===== config.mk =====
export PLATFORM = ihp-sg13g2
export DESIGN_NAME = id_ex_stage
export DESIGN_NICKNAME = d
export VERILOG_FILES = /design/src/rtl/pipe_pkg.sv /design/src/rtl/hazard_detect.sv /design/src/rtl/id_ex_stage.sv
export SDC_FILE = /design/constraint.sdc
export NUM_CORES = 1
export LEC_CHECK = 0
export BUFFER_PORTS_ARGS = -buffer_cell sg13g2_buf_4
export CAP_MARGIN = 20
export CORE_ASPECT_RATIO = 1.75
export CORE_MARGIN = 22
export CORE_UTILIZATION = 30
export DETAILED_ROUTE_END_ITERATION = 7
export PLACE_DENSITY = 0.56
export SYNTH_ARGS = -nofsm -noshare
export SYNTH_HDL_FRONTEND = slang
export SYNTH_SLANG_ARGS = --single-unit

===== constraint.sdc =====
create_clock -name clk -period 2.7 [get_ports clk]
set_input_delay 0.405 -clock clk [delete_from_list [all_inputs] [get_ports clk]]
set_output_delay 0.405 -clock clk [all_outputs]
set_load 0.02 [all_outputs]

===== src/rtl/pipe_pkg.sv =====
// Shared widths, control-bit indices and the ID/EX payload type for the 8-bit core.
package pipe_pkg;

  localparam int unsigned DATA_W = 8;
  localparam int unsigned REG_AW = 3;
  localparam int unsigned CTRL_W = 6;
  localparam int unsigned IMM_W  = 8;
  localparam int unsigned CNT_W  = 16;

  // Control bundle bit map
  localparam int unsigned REG_WRITE  = 0;
  localparam int unsigned MEM_READ   = 1;
  localparam int unsigned MEM_WRITE  = 2;
  localparam int unsigned ALU_SRC    = 3;
  localparam int unsigned MEM_TO_REG = 4;
  localparam int unsigned BRANCH     = 5;

  typedef struct packed {
    logic              valid;
    logic [REG_AW-1:0] rs;
    logic [REG_AW-1:0] rd;
    logic [REG_AW-1:0] wreg;
    logic [DATA_W-1:0] data1;
    logic [DATA_W-1:0] data2;
    logic [IMM_W-1:0]  imm;
    logic [CTRL_W-1:0] ctrl;
  } id_ex_t;

endpackage


===== src/rtl/hazard_detect.sv =====
// Combinational load-use hazard: a load in EX whose destination is read by the decode slot.
module hazard_detect
  import pipe_pkg::*;
(
  input  logic              ex_valid,
  input  logic              ex_mem_read,
  input  logic [REG_AW-1:0] ex_wreg,
  input  logic              id_valid,
  input  logic [REG_AW-1:0] id_rs,
  input  logic [REG_AW-1:0] id_rd,
  input  logic              id_rs_used,
  input  logic              id_rd_used,
  output logic              hz_c
);

  // Register 0 is an ordinary register here, so address 0 matches like any other.
  assign hz_c = ex_valid & ex_mem_read & id_valid &
                ((id_rs_used & (id_rs == ex_wreg)) | (id_rd_used & (id_rd == ex_wreg)));

endmodule


===== src/rtl/id_ex_stage.sv =====
// ID/EX pipeline register with load-use bubble insertion, EX hold and branch flush.
// Optional HAZARD_STATS_EN adds saturating stall/flush event counters.
module id_ex_stage
  import pipe_pkg::*;
(
  input  logic              clk,
  input  logic              reset,
  input  logic              id_valid,
  input  logic [REG_AW-1:0] id_rs,
  input  logic [REG_AW-1:0] id_rd,
  input  logic              id_rs_used,
  input  logic              id_rd_used,
  input  logic [REG_AW-1:0] id_wreg,
  input  logic [IMM_W-1:0]  id_imm,
  input  logic [CTRL_W-1:0] id_ctrl,
  input  logic [DATA_W-1:0] rf_data1,
  input  logic [DATA_W-1:0] rf_data2,
  input  logic              ex_hold,
  input  logic              flush,
  output logic              ex_valid,
  output logic [REG_AW-1:0] ex_rs,
  output logic [REG_AW-1:0] ex_rd,
  output logic [REG_AW-1:0] ex_wreg,
  output logic [DATA_W-1:0] ex_data1,
  output logic [DATA_W-1:0] ex_data2,
  output logic [IMM_W-1:0]  ex_imm,
  output logic [CTRL_W-1:0] ex_ctrl,
`ifdef HAZARD_STATS_EN
  output logic [CNT_W-1:0]  stall_cnt,
  output logic [CNT_W-1:0]  flush_cnt,
`endif
  output logic              stall
);

  id_ex_t ex_q;
  id_ex_t ex_d;
  logic   hz_c;

  hazard_detect u_hazard_detect (
    .ex_valid    (ex_q.valid),
    .ex_mem_read (ex_q.ctrl[MEM_READ]),
    .ex_wreg     (ex_q.wreg),
    .id_valid    (id_valid),
    .id_rs       (id_rs),
    .id_rd       (id_rd),
    .id_rs_used  (id_rs_used),
    .id_rd_used  (id_rd_used),
    .hz_c        (hz_c)
  );

  assign stall = ~reset & (hz_c | ex_hold);

  // Next-state: hold (flush still kills the slot), then flush/bubble, then capture.
  always_comb begin
    ex_d = ex_q;
    if (ex_hold) begin
      if (flush) begin
        ex_d.valid = 1'b0;
        ex_d.ctrl  = '0;
      end
    end else if (flush || hz_c) begin
      ex_d = '0;
    end else begin
      ex_d.valid = id_valid;
      ex_d.rs    = id_rs;
      ex_d.rd    = id_rd;
      ex_d.wreg  = id_wreg;
      ex_d.data1 = rf_data1;
      ex_d.data2 = rf_data2;
      ex_d.imm   = id_imm;
      ex_d.ctrl  = id_valid ? id_ctrl : '0;
    end
  end

  always_ff @(posedge clk) begin
    if (reset) ex_q <= '0;
    else       ex_q <= ex_d;
  end

  assign ex_valid = ex_q.valid;
  assign ex_rs    = ex_q.rs;
  assign ex_rd    = ex_q.rd;
  assign ex_wreg  = ex_q.wreg;
  assign ex_data1 = ex_q.data1;
  assign ex_data2 = ex_q.data2;
  assign ex_imm   = ex_q.imm;
  assign ex_ctrl  = ex_q.ctrl;

`ifdef HAZARD_STATS_EN
  // Saturating counters; a stall only counts when the bubble is actually inserted.
  always_ff @(posedge clk) begin
    if (reset) begin
      stall_cnt <= '0;
      flush_cnt <= '0;
    end else begin
      if (hz_c && !flush && !ex_hold && (stall_cnt != '1))
        stall_cnt <= stall_cnt + CNT_W'(1);
      if (flush && (flush_cnt != '1))
        flush_cnt <= flush_cnt + CNT_W'(1);
    end
  end
`endif

endmodule


# == Word-level counts from Yosys, hierarchy flattened ==
# Cells that the tools add are included.
# classes
eq_ne,3
muxes,6
bitwise_logic,9
n_reduce_logical,1
# op_table
op,n
two-way mux 40 bit,1
two-way mux 6 bit,3
bitwise AND 1 bit,6
== test 3 bit,2
two-way mux 1 bit,2
!= test 2 x 1 -> 1 bit (second input constant),1
bitwise OR 1 bit,2
logical OR 1 bit,1
NOT 1 bit,1
# totals
regBits,40
in_bits,46
out_inout_bits,41

# == Logic depth before layout (Yosys ltp) ==
# Gate-level depths: netlist of the first run.
# depth
word_depth,7
depth_mapped,5
depth_no_buf,4

# == Hierarchy ==
# From an unflattened synthesis of the first run, not the netlist that was laid out.
# hier_totals
cells_unflattened,152
hier_area_um2,2979.8
# by_module_without_submodules
module,n_inst,cells_each,area_per_inst_um2
id_ex_stage,1,142,2852.8
hazard_detect,1,10,127.0

# == Least setup slack after synthesis of the first run ==
# No wires, ideal clock.
# synth_path
path_type,input-to-output
startpoint,in id_rs[2]
endpoint,out stall
t_arrival_ns,0.953
setup_slack_ns,1.342
cell_stages,4
path_buffers,0
path_cell_list,xnor2_1 -> nand4_1 -> a21o_1 -> a21oi_1
# synth_between
elab_chain_cells,6
# synth_lines
element,line_no,rtl
"start, declared",id_ex_stage.sv:9,"input logic [REG_AW-1:0] id_rs,"
== test 3 bit,hazard_detect.sv:18,((id_rs_used & (id_rs == ex_wreg)) | (id_rd_used & (id_rd == ex_wreg)));
bitwise AND 1 bit,hazard_detect.sv:18,
bitwise OR 1 bit,hazard_detect.sv:18,
bitwise AND 1 bit,hazard_detect.sv:17,assign hz_c = ex_valid & ex_mem_read & id_valid &
bitwise OR 1 bit,id_ex_stage.sv:51,assign stall = ~reset & (hz_c | ex_hold);
bitwise AND 1 bit,id_ex_stage.sv:51,
"end, declared",id_ex_stage.sv:32,output logic stall
# Every way passes these cells.

# == Worst setup path after layout of the first run ==
# layout_path
startpoint,"reg ex_q, in the netlist ex_wreg[2]"
endpoint,out stall
# layout_between
elab_chain_cells,6
word_cells_on_any_way,8
classes_between,2 x eq/ne; 6 x bitwise
# layout_lines
element,line_no,rtl
"start, declared",id_ex_stage.sv:35,id_ex_t ex_q;
"start signal, assigned",id_ex_stage.sv:76,if (reset) ex_q <= '0;
"start signal, assigned",id_ex_stage.sv:77,else ex_q <= ex_d;
== test 3 bit,hazard_detect.sv:18,
bitwise AND 1 bit,hazard_detect.sv:18,
bitwise OR 1 bit (*),hazard_detect.sv:18,
bitwise AND 1 bit (*),hazard_detect.sv:17,
bitwise OR 1 bit (*),id_ex_stage.sv:51,
bitwise AND 1 bit (*),id_ex_stage.sv:51,
# Mark *: on every way between the ends. The rest lies on a longest branch, timed or not.

==> results.ini, run 1 <==
[setup_path]
r2r_slack_ns=1.20
worstPathMaxFanout=4
cp.arrival_ns=1.19
worstSetupPathType=reg -> out
end_kind=output pin
critPathLaunchType=flip-flop
worstPathRequired_ns=2.30

[logic_synthesis]
syn_inst=194
ys_ff_latch=40
yosys.area.top_type=dfrbpq_1
synth_comb_area_leader=simple AND/OR/NAND/NOR gates
synthMuxAreaShare_pct=0
synth_compound_area_share_pct=11.9
yosys_warnings=1
synth_area_um2=3350
synth_top_area_share_pct=58.4
synth_cell_types=16
synthSimpleGateAreaFrac_pct=21.1
ys_seq_area_share_pct=58.4
synth_area_leaders=dfrbpq_1 (58%), o21ai_1 (11%), nand2_1 (9.7%), nand3_1 (9.5%), buf_8 (2.8%)
avgSynthCellArea_um2=17.3
synth-xor-area-share_pct=2.60

[clock_network]
clock-sinks=40
cts_tree=done
root_buffer=buf_4
cts.path.max_buffers=2
cts_resized=0
post-cts-setup-buffer-count=0
clk_pin_slew_ns=0.04
cts.hold.buffers_added=0
clock_latency_ns=0.23
cts_max_level=3
numCtsBuffers=9

[detailed_routing]
drtIter0Drc=70
routed_wl_um=8540
routedWlPerCell_um=25.6
drtAntennaViolNets=0
vias=1646
route.detailed.drc=0
vias_per_cell=4.94
detail_route.first_pass.iterations=4

[finish]
drive_gt1_share_pct=29.1
mostFrequentLayoutCell=buf_4
layout_common_cells=buf_4 (95), nand2_1 (45), o21ai_1 (40), dfrbpq_1 (40), tiehi (40)
syn_to_final_growth_pct=48.7
fin_cells=333
antennaDiodeCount=0
regArea_um2=1960
fin_nets=381
multi_input_area_um2=1190
fill_cells=681

[floorplanning]
tapCellCount=0
rows=36
dieHeight_um=184
ios=87
start_util_pct=30.9
dieArea_um2=22800
core_area_um2=10800
die_w_um=124

[sta]
drv_fanout=0
setup_viol=0
slew_viol_final=0
fin_crit_sh_pct=59.0
skew_ns=0.00551
hold_violations=0
period_minus_slack_ns=1.59
hold-worst-slack_ns=0.286
fmax_mhz=627
max_slew_margin_pct=90.3
worst_slew_pin_slew_ns=0.244
rsz0062_at_grt=false
totalNegativeSetupSlack_ns=0
worst_slack_ns=1.11

[hold_path]
hold_path_class=reg -> reg

[global_route]
grt_usage_pct=5.41
grt-ovfl-total=0
first_global_vias=1780
grt_max_degree=9
grt_pass1_wl_um=12700
antenna_found_initial=0

[place]
dp_hpwl_um=7310
gp_congestion=0.544
place_ws_ns=1.00
dpl.cell_count=324
portBuffers=86

[power_and_ir_drop]
p_per_area_nw_per_um2=240
p_total_mw=1.20
p_leak_nw=393
peakVddDrop_v=0.00225

[outcome]
status=completed

[job]
maxCapViolCount=0

-- routing by layer --
metal   vias to the layer above  routed length, um  track usage [%]
Metal5                        -                  0                0
Metal1                      930                  -                -
Metal3                       10               3310             7.16
Metal2                      706               5210             15.7
Metal4                        0                 24                0
-- through the flow --
step                      utilization, %  instance area, um2
after floorplan                        -                3640
after global placement              44.8                4860
after detailed placement            44.8                4860
after CTS                           46.0                4990
after global routing                46.0                4990
final                               46.0                4990
-- state kept, by name, summed over array words and instances, names as in the netlist --
| name | count |
|---|---|
| ex_valid | 1 |
| ex_data1 | 8 |
| ex_data2 | 8 |
| ex_ctrl | 6 |
| ex_wreg | 3 |
| ex_imm | 8 |
| ex_rd | 3 |
| ex_rs | 3 |
-- critical path, stage by stage (launching register included) --
cell and delay (ns):
dfrbpq_1 0.26, xnor2_1 0.12, nand4_1 0.19, a21o_1 0.18, a21oi_1 0.09, buf_4 0.12
-- area by class of cell --
cell class | instances | share of cell area, %
Timing Repair Buffer | 107 | 28.1
Multi-Input combinational cell | 135 | 23.9
Inverter | 2 | 0.218
Clock buffer | 9 | 2.62
Sequential cell | 40 | 39.3
Tie cell | 40 | 5.82
-- power breakdown --
group          internal (mW)  switching (mW)  total [mW]
logic                 0.0624          0.0543       0.117
registers              0.825         0.00840       0.834
clock network          0.122           0.125       0.248
-- synthesized netlist by cell type (all sizes together) --
library cell,number
xnor2,6
buf,16
o21ai,40
a21o,1
tiehi,1
nor2,1
nand3,35
a21oi,2
inv,2
nor2b,2
and3,1
nand2,45
nand4,2
dfrbpq,40
-- path summary, 6_finish.rpt --
path / start / to / cells after the start
min reg2reg: ex_data2[6] / ex_data2[6] / 2
min: ex_data2[6] / ex_data2[6] / 2
max: ex_wreg[2] / stall / 5
max reg2reg: ex_wreg[2] / ex_data1[1] / 7
-- logic make-up after synthesis --
family / after synthesis
DFF: 40
other: 1
and+or+nand+nor: 86
buffers and inverters: 18
xor gates and xnor gates: 6
AOI/OAI and AO/OA: 43
(Power assumes the default switching activity.)
==> run 2, diff against run 1 <==
Settings changed: PLACE_DENSITY 0.56 to 0.58.
Clock period 2.7 ns to 1.4 ns, I/O delays scaled along.
==> run 2 against run 1 <==
Wire length rose by 0.19%. Hold slack worse by 0.14 ns. Count of clock-buffer cells in the layout unchanged. Utilization rose by 0.72 points. Setup slack worse by 1.0 ns. Global-route usage decreased by 0.054 points. Non-clock buffer count rose by 7. Combinational power rose by 97%.
==> results.ini, run 2 (synthesis results as in run 1) <==
[power_and_ir_drop]
switchingPower_uw=376  ; +100%
pwr-share-comb_pct=9.9  ; +0.2 points
seqPwrFrac_pct=69.1  ; -0.5 points
p_total_mw=2.33  ; +94%
p_leak_nw=385  ; -1.8%
pwr-share-clk_pct=21.0  ; +0.3 points
p_sw_share_pct=16.1  ; +0.44 points
intPower_mw=1.95  ; +93%
peakVddDrop_v=0.00671  ; +200%
p_per_area_nw_per_um2=460  ; +91%

[finish]
layout_common_cells=buf_4 (96), nand2_1 (45), o21ai_1 (40), tiehi (40), dfrbpq_1 (37)
drive_gt1_share_pct=32.1  ; +2.9 points
fin_cells=340  ; +2.1%
antennaDiodeCount=0  ; unchanged
mostFrequentLayoutCell=buf_4
final_core_util_pct=46.7  ; +0.72 points
fin_area_um2=5060  ; +1.6%
syn_to_final_growth_pct=51.0
fin_nets=388  ; +1.8%

[clock_network]
clk_pin_slew_ns=0.04  ; about the same
root_buffer=buf_4
clock_latency_ns=0.23  ; about the same
cts_max_level=3  ; unchanged
clock-sinks=40  ; unchanged
cts.path.max_buffers=2  ; unchanged
cts_tree=done
numCtsBuffers=9  ; unchanged

[setup_path]
worstPathMaxFanout=4  ; unchanged
end_kind=output pin
worstPathRequired_ns=1.19  ; -1.11 ns
critPathLaunchType=flip-flop
cp.arrival_ns=1.08  ; -0.11 ns
worstSetupPathType=reg -> out

[floorplanning]
die_w_um=124  ; unchanged
ios=87  ; unchanged
core_area_um2=10800  ; unchanged
dieHeight_um=184  ; unchanged
start_util_pct=30.9  ; unchanged
tapCellCount=0  ; unchanged
rows=36  ; unchanged
dieArea_um2=22800  ; unchanged

[detailed_routing]
dr.max_layer_used=Metal4
route.detailed.drc=0  ; unchanged
drtIter0Drc=51  ; -27%
vias_per_cell=4.90  ; -0.81%
routed_wl_um=8550  ; +0.19%
route.metal4.wl_um=123  ; +410%
vias=1667  ; +1.3%
wl_metal3_um=3230  ; -2.3%
detail_route.first_pass.iterations=4  ; unchanged
drtAntennaViolNets=0  ; unchanged
drt-metal2-wl_um=5200  ; -0.15%
routedWlPerCell_um=25.2  ; -1.9%

[sta]
skew_ns=0.00473  ; -0.000782 ns
max_slew_margin_pct=89.4  ; -0.88 points
period_minus_slack_ns=1.29
setup_viol=0  ; unchanged
drv_fanout=0  ; unchanged
rsz0062_at_grt=false
fin_crit_sh_pct=92.4
worst_slack_ns=0.106  ; -1.00 ns
fmax_mhz=773
slew_viol_final=0  ; unchanged
totalNegativeSetupSlack_ns=0  ; unchanged
hold_violations=0  ; unchanged
hold-worst-slack_ns=0.148  ; -0.137 ns
worst_slew_pin_slew_ns=0.266  ; +0.0222 ns

[place]
portBuffers=86  ; unchanged
gp_congestion=0.547  ; +0.53%
place_ws_ns=0.190  ; -0.814 ns
dp_hpwl_um=7270  ; -0.56%
dpl.cell_count=329  ; +1.5%
placed_cell_area_um2=4910  ; +1.2%

[global_route]
grt_max_degree=9  ; unchanged
grt_usage_pct=5.36  ; -0.054 points
grt_pass1_wl_um=12700  ; -0.34%
first_global_vias=1729  ; -2.9%
antenna_found_initial=0  ; unchanged
grt-ovfl-total=0  ; unchanged

[hold_path]
hold_path_class=in -> reg

[outcome]
status=completed

[job]
maxCapViolCount=0  ; unchanged

run 2: changes by cell type in the layout (fill, tap and decap cells not counted), sizes merged:
cell / previous run / this run
buf: 116 / 123
run 2: metal layers:
| layer | vias up | track usage, % |
|---|---|---|
| Metal3 | 24 | 7.12 |
| Metal2 | 696 | 15.5 |
| Metal5 | - | 0 |
| Metal4 | 0 | 0 |
| Metal1 | 947 | - |
run 2: final cells by class:
type | instances | area [um2]
clock buffers | 9 | 131
fillers | 697 | 5780
inverters | 2 | 10.9
multi-input cells | 135 | 1190
flip-flops and latches | 40 | 1970
tie cells | 40 | 290
repair buffers | 114 | 1470
run 2: power groups by stage:
stage	clock, mW	sequential [mW]	combinational, mW
after CTS	0.514	1.61	0.233
after detailed placement	0	1.63	0.232
after floorplan	0	1.64	0.0639
after global placement	0	1.62	0.232
final	0.489	1.61	0.231
after global routing	0.546	1.61	0.251
run 2: final timing paths:
path / from / endpoint / slack (ns) / cells after the start
worst max register to register: ex_wreg[1] / ex_ctrl[1] / 0.22 / 7
worst min register to register: ex_data2[1] / ex_data2[1] / 0.29 / 2
worst min-delay path: id_ctrl[4] / ex_ctrl[4] / 0.15 / 3
worst max-delay path: ex_wreg[1] / stall / 0.11 / 5
run 2: repair_timing:
| item | CTS | global route |
|---|---|---|
| endpoints found under the hold margin | 0 | 0 |
| resized for setup | 0 | 3 |
| hold buffers | 0 | 0 |
| setup buffers | 0 | 2 |
| endpoints found under the setup margin | 0 | 1 |
run 2: critical path: stages (launching register included):
cell      delay, ns
dfrbpq_2       0.21
xnor2_1        0.10
nand4_1        0.18
a21o_1         0.16
a21oi_1        0.08
buf_4          0.12
==> run 3, diff against run 2 <==
Settings changed: CORE_MARGIN 22 to not set, RECOVER_POWER set to 100.
==> run 3 against run 2 <==
Via count is 1.7% lower. Combinational power is 12% lower. Fmax is 3.1% higher. Hold slack better by 0.0029 ns. Largest cell class unchanged. Largest power group unchanged. Critical path depth stayed put. Critical path type unchanged. Global-route usage is 0.48 points higher.
==> results.ini, run 3 (synthesis results as in run 1) <==
[sta]
period_minus_slack_ns=1.26  ; -0.0388 ns
setup_viol=0  ; unchanged
skew_ns=0.00342  ; -0.00130 ns
totalNegativeSetupSlack_ns=0  ; unchanged
worst_slack_ns=0.145  ; +0.0388 ns
max_slew_margin_pct=89.2  ; -0.17 points
slew_viol_final=0  ; unchanged
drv_fanout=0  ; unchanged
rsz0062_at_grt=false
worst_slew_pin_slew_ns=0.271  ; +0.00430 ns
fin_crit_sh_pct=89.7  ; -2.8 points
hold-worst-slack_ns=0.151  ; +0.00286 ns
fmax_mhz=797  ; +3.1%
hold_violations=0  ; unchanged

[global_route]
grt_usage_pct=5.84  ; +0.48 points
first_global_vias=1812  ; +4.8%
grt_max_degree=9  ; unchanged
antenna_found_initial=0  ; unchanged
grt_pass1_wl_um=12300  ; -3.0%
grt-ovfl-total=0  ; unchanged

[detailed_routing]
route.detailed.drc=0  ; unchanged
detail_route.first_pass.iterations=3  ; -1
routed_wl_um=8060  ; -5.8%
drtAntennaViolNets=0  ; unchanged
vias_per_cell=4.92  ; +0.33%
vias=1638  ; -1.7%
drtIter0Drc=72  ; +41%
routedWlPerCell_um=24.2  ; -3.8%

[power_and_ir_drop]
p_sw_share_pct=15.9  ; -0.24 points
pwr-share-comb_pct=8.9  ; -1.0 points
pwr-share-clk_pct=21.0  ; about the same
p_per_area_nw_per_um2=486  ; +5.7%
intPower_mw=1.93  ; -1.3%
switchingPower_uw=364  ; -3.1%
peakVddDrop_v=0.00386  ; -43%
seqPwrFrac_pct=70.1  ; +1.0 points
p_leak_nw=391  ; +1.4%

[job]
maxCapViolCount=0  ; unchanged

[floorplanning]
ios=87  ; unchanged
core_area_um2=10800  ; -0.60%
dieArea_um2=20100  ; -12%
die_w_um=115  ; -7.3%
rows=36  ; unchanged
tapCellCount=0  ; unchanged
start_util_pct=31.1  ; +0.19 points
dieHeight_um=175  ; -4.9%

[setup_path]
end_kind=output pin
r2r_end=ex_data1[2]
endpoint=stall
r2r_start=ex_wreg[1]
cp.arrival_ns=1.05  ; -0.03 ns
worstSetupPathType=reg -> out
critPathLaunchType=flip-flop
cp_slowest_stage_delay_ns=0.22  ; about the same
startpoint=ex_wreg[2]
path_cells=xnor2_1 -> nand4_1 -> a21o_1 -> a21oi_1 -> buf_4
r2r_slack_ns=0.17  ; -0.05 ns
critical_path.slowest_cell=dfrbpq_2
worstPathRequired_ns=1.19  ; about the same
r2r_cells=6  ; -1
worstPathMaxFanout=4  ; unchanged

[clock_network]
cts.path.max_buffers=2  ; unchanged
numCtsBuffers=9  ; unchanged
post-cts-setup-buffer-count=0  ; unchanged
clock_latency_ns=0.23  ; about the same
clk_pin_slew_ns=0.04  ; about the same
cts.hold.buffers_added=0  ; unchanged
cts_max_level=3  ; unchanged
cts_tree=done
cts_resized=0  ; unchanged
root_buffer=buf_4
clock-sinks=40  ; unchanged

[hold_path]
hold_path_class=in -> reg

[finish]
syn_to_final_growth_pct=40.7
regArea_um2=1970  ; unchanged
final_core_util_pct=43.8  ; -2.9 points
fin_nets=381  ; -1.8%
drive_gt1_share_pct=18.6  ; -13 points
fill_cells=722  ; +3.6%
antennaDiodeCount=0  ; unchanged
fin_area_um2=4720  ; -6.8%
multi_input_area_um2=1190  ; -0.46%
layout_common_cells=buf_4 (58), buf_1 (58), nand2_1 (45)

[place]
dp_hpwl_um=6680  ; -8.1%
place_ws_ns=0.214  ; +0.0234 ns
gp_congestion=0.510  ; -6.7%
placed_cell_area_um2=4860  ; -1.0%
portBuffers=86  ; unchanged

[outcome]
status=completed

-- run 3: cell types whose count changed in the layout (fill, tap and decap cells not counted) --
cell     change
a21oi_1      +1
a21oi_2      -1
buf_1       +39
buf_2        -8
buf_4       -38
-- run 3: worst min-delay path by stage --
stage                           start          end  slack (ns)  depth (start not counted)
after floorplan            ex_ctrl[1]   ex_ctrl[1]        0.27                          2
after global placement      ex_imm[3]    ex_imm[3]        0.27                          2
after detailed placement  ex_data2[1]  ex_data2[1]        0.28                          2
after CTS                  id_ctrl[3]   ex_ctrl[3]        0.14                          3
after global routing      rf_data1[0]  ex_data1[0]        0.12                          3
final                      id_ctrl[5]   ex_ctrl[5]        0.15                          3
-- run 3: critical path: cells and delay by family (launching register included) --
family / cells / cell delay (ns)
compound gates: 2 / 0.23
xor+xnor: 1 / 0.10
buf+inv: 1 / 0.12
flops: 1 / 0.22
simple gates: 1 / 0.15
-- run 3: power groups by stage --
stage / combinational, mW / sequential, mW / clock (mW)
6_report: 0.204 / 1.61 / 0.481
5_1_grt: 0.225 / 1.61 / 0.554
4_1_cts: 0.228 / 1.61 / 0.503
2_1_floorplan: 0.0639 / 1.64 / 0
3_5_place_dp: 0.227 / 1.63 / 0
3_3_place_gp: 0.226 / 1.62 / 0
-- run 3: per-stage QoR --
| stage | cells | power, mW |
|---|---|---|
| floorplan | 233 | 1.71 |
| global placement | 324 | 1.85 |
| detailed placement | 324 | 1.85 |
| CTS | 333 | 2.34 |
| global route | 333 | 2.39 |
| finish | 333 | 2.29 |
-- run 3: area by class of cell --
cell class | instances | area share [%]
timing repair buffer | 107 | 24.0
sequential | 40 | 41.7
tie | 40 | 6.15
multi-input combinational | 135 | 25.2
clock buffer | 9 | 2.77
inverter | 2 | 0.231
-- run 3: metal layers --
layer	vias to the layer above	wire length [um]	global-route usage, %
Metal5	-	0	0
Metal3	6	3130	8.10
Metal4	0	22	0
Metal1	929	-	-
Metal2	703	4900	15.9
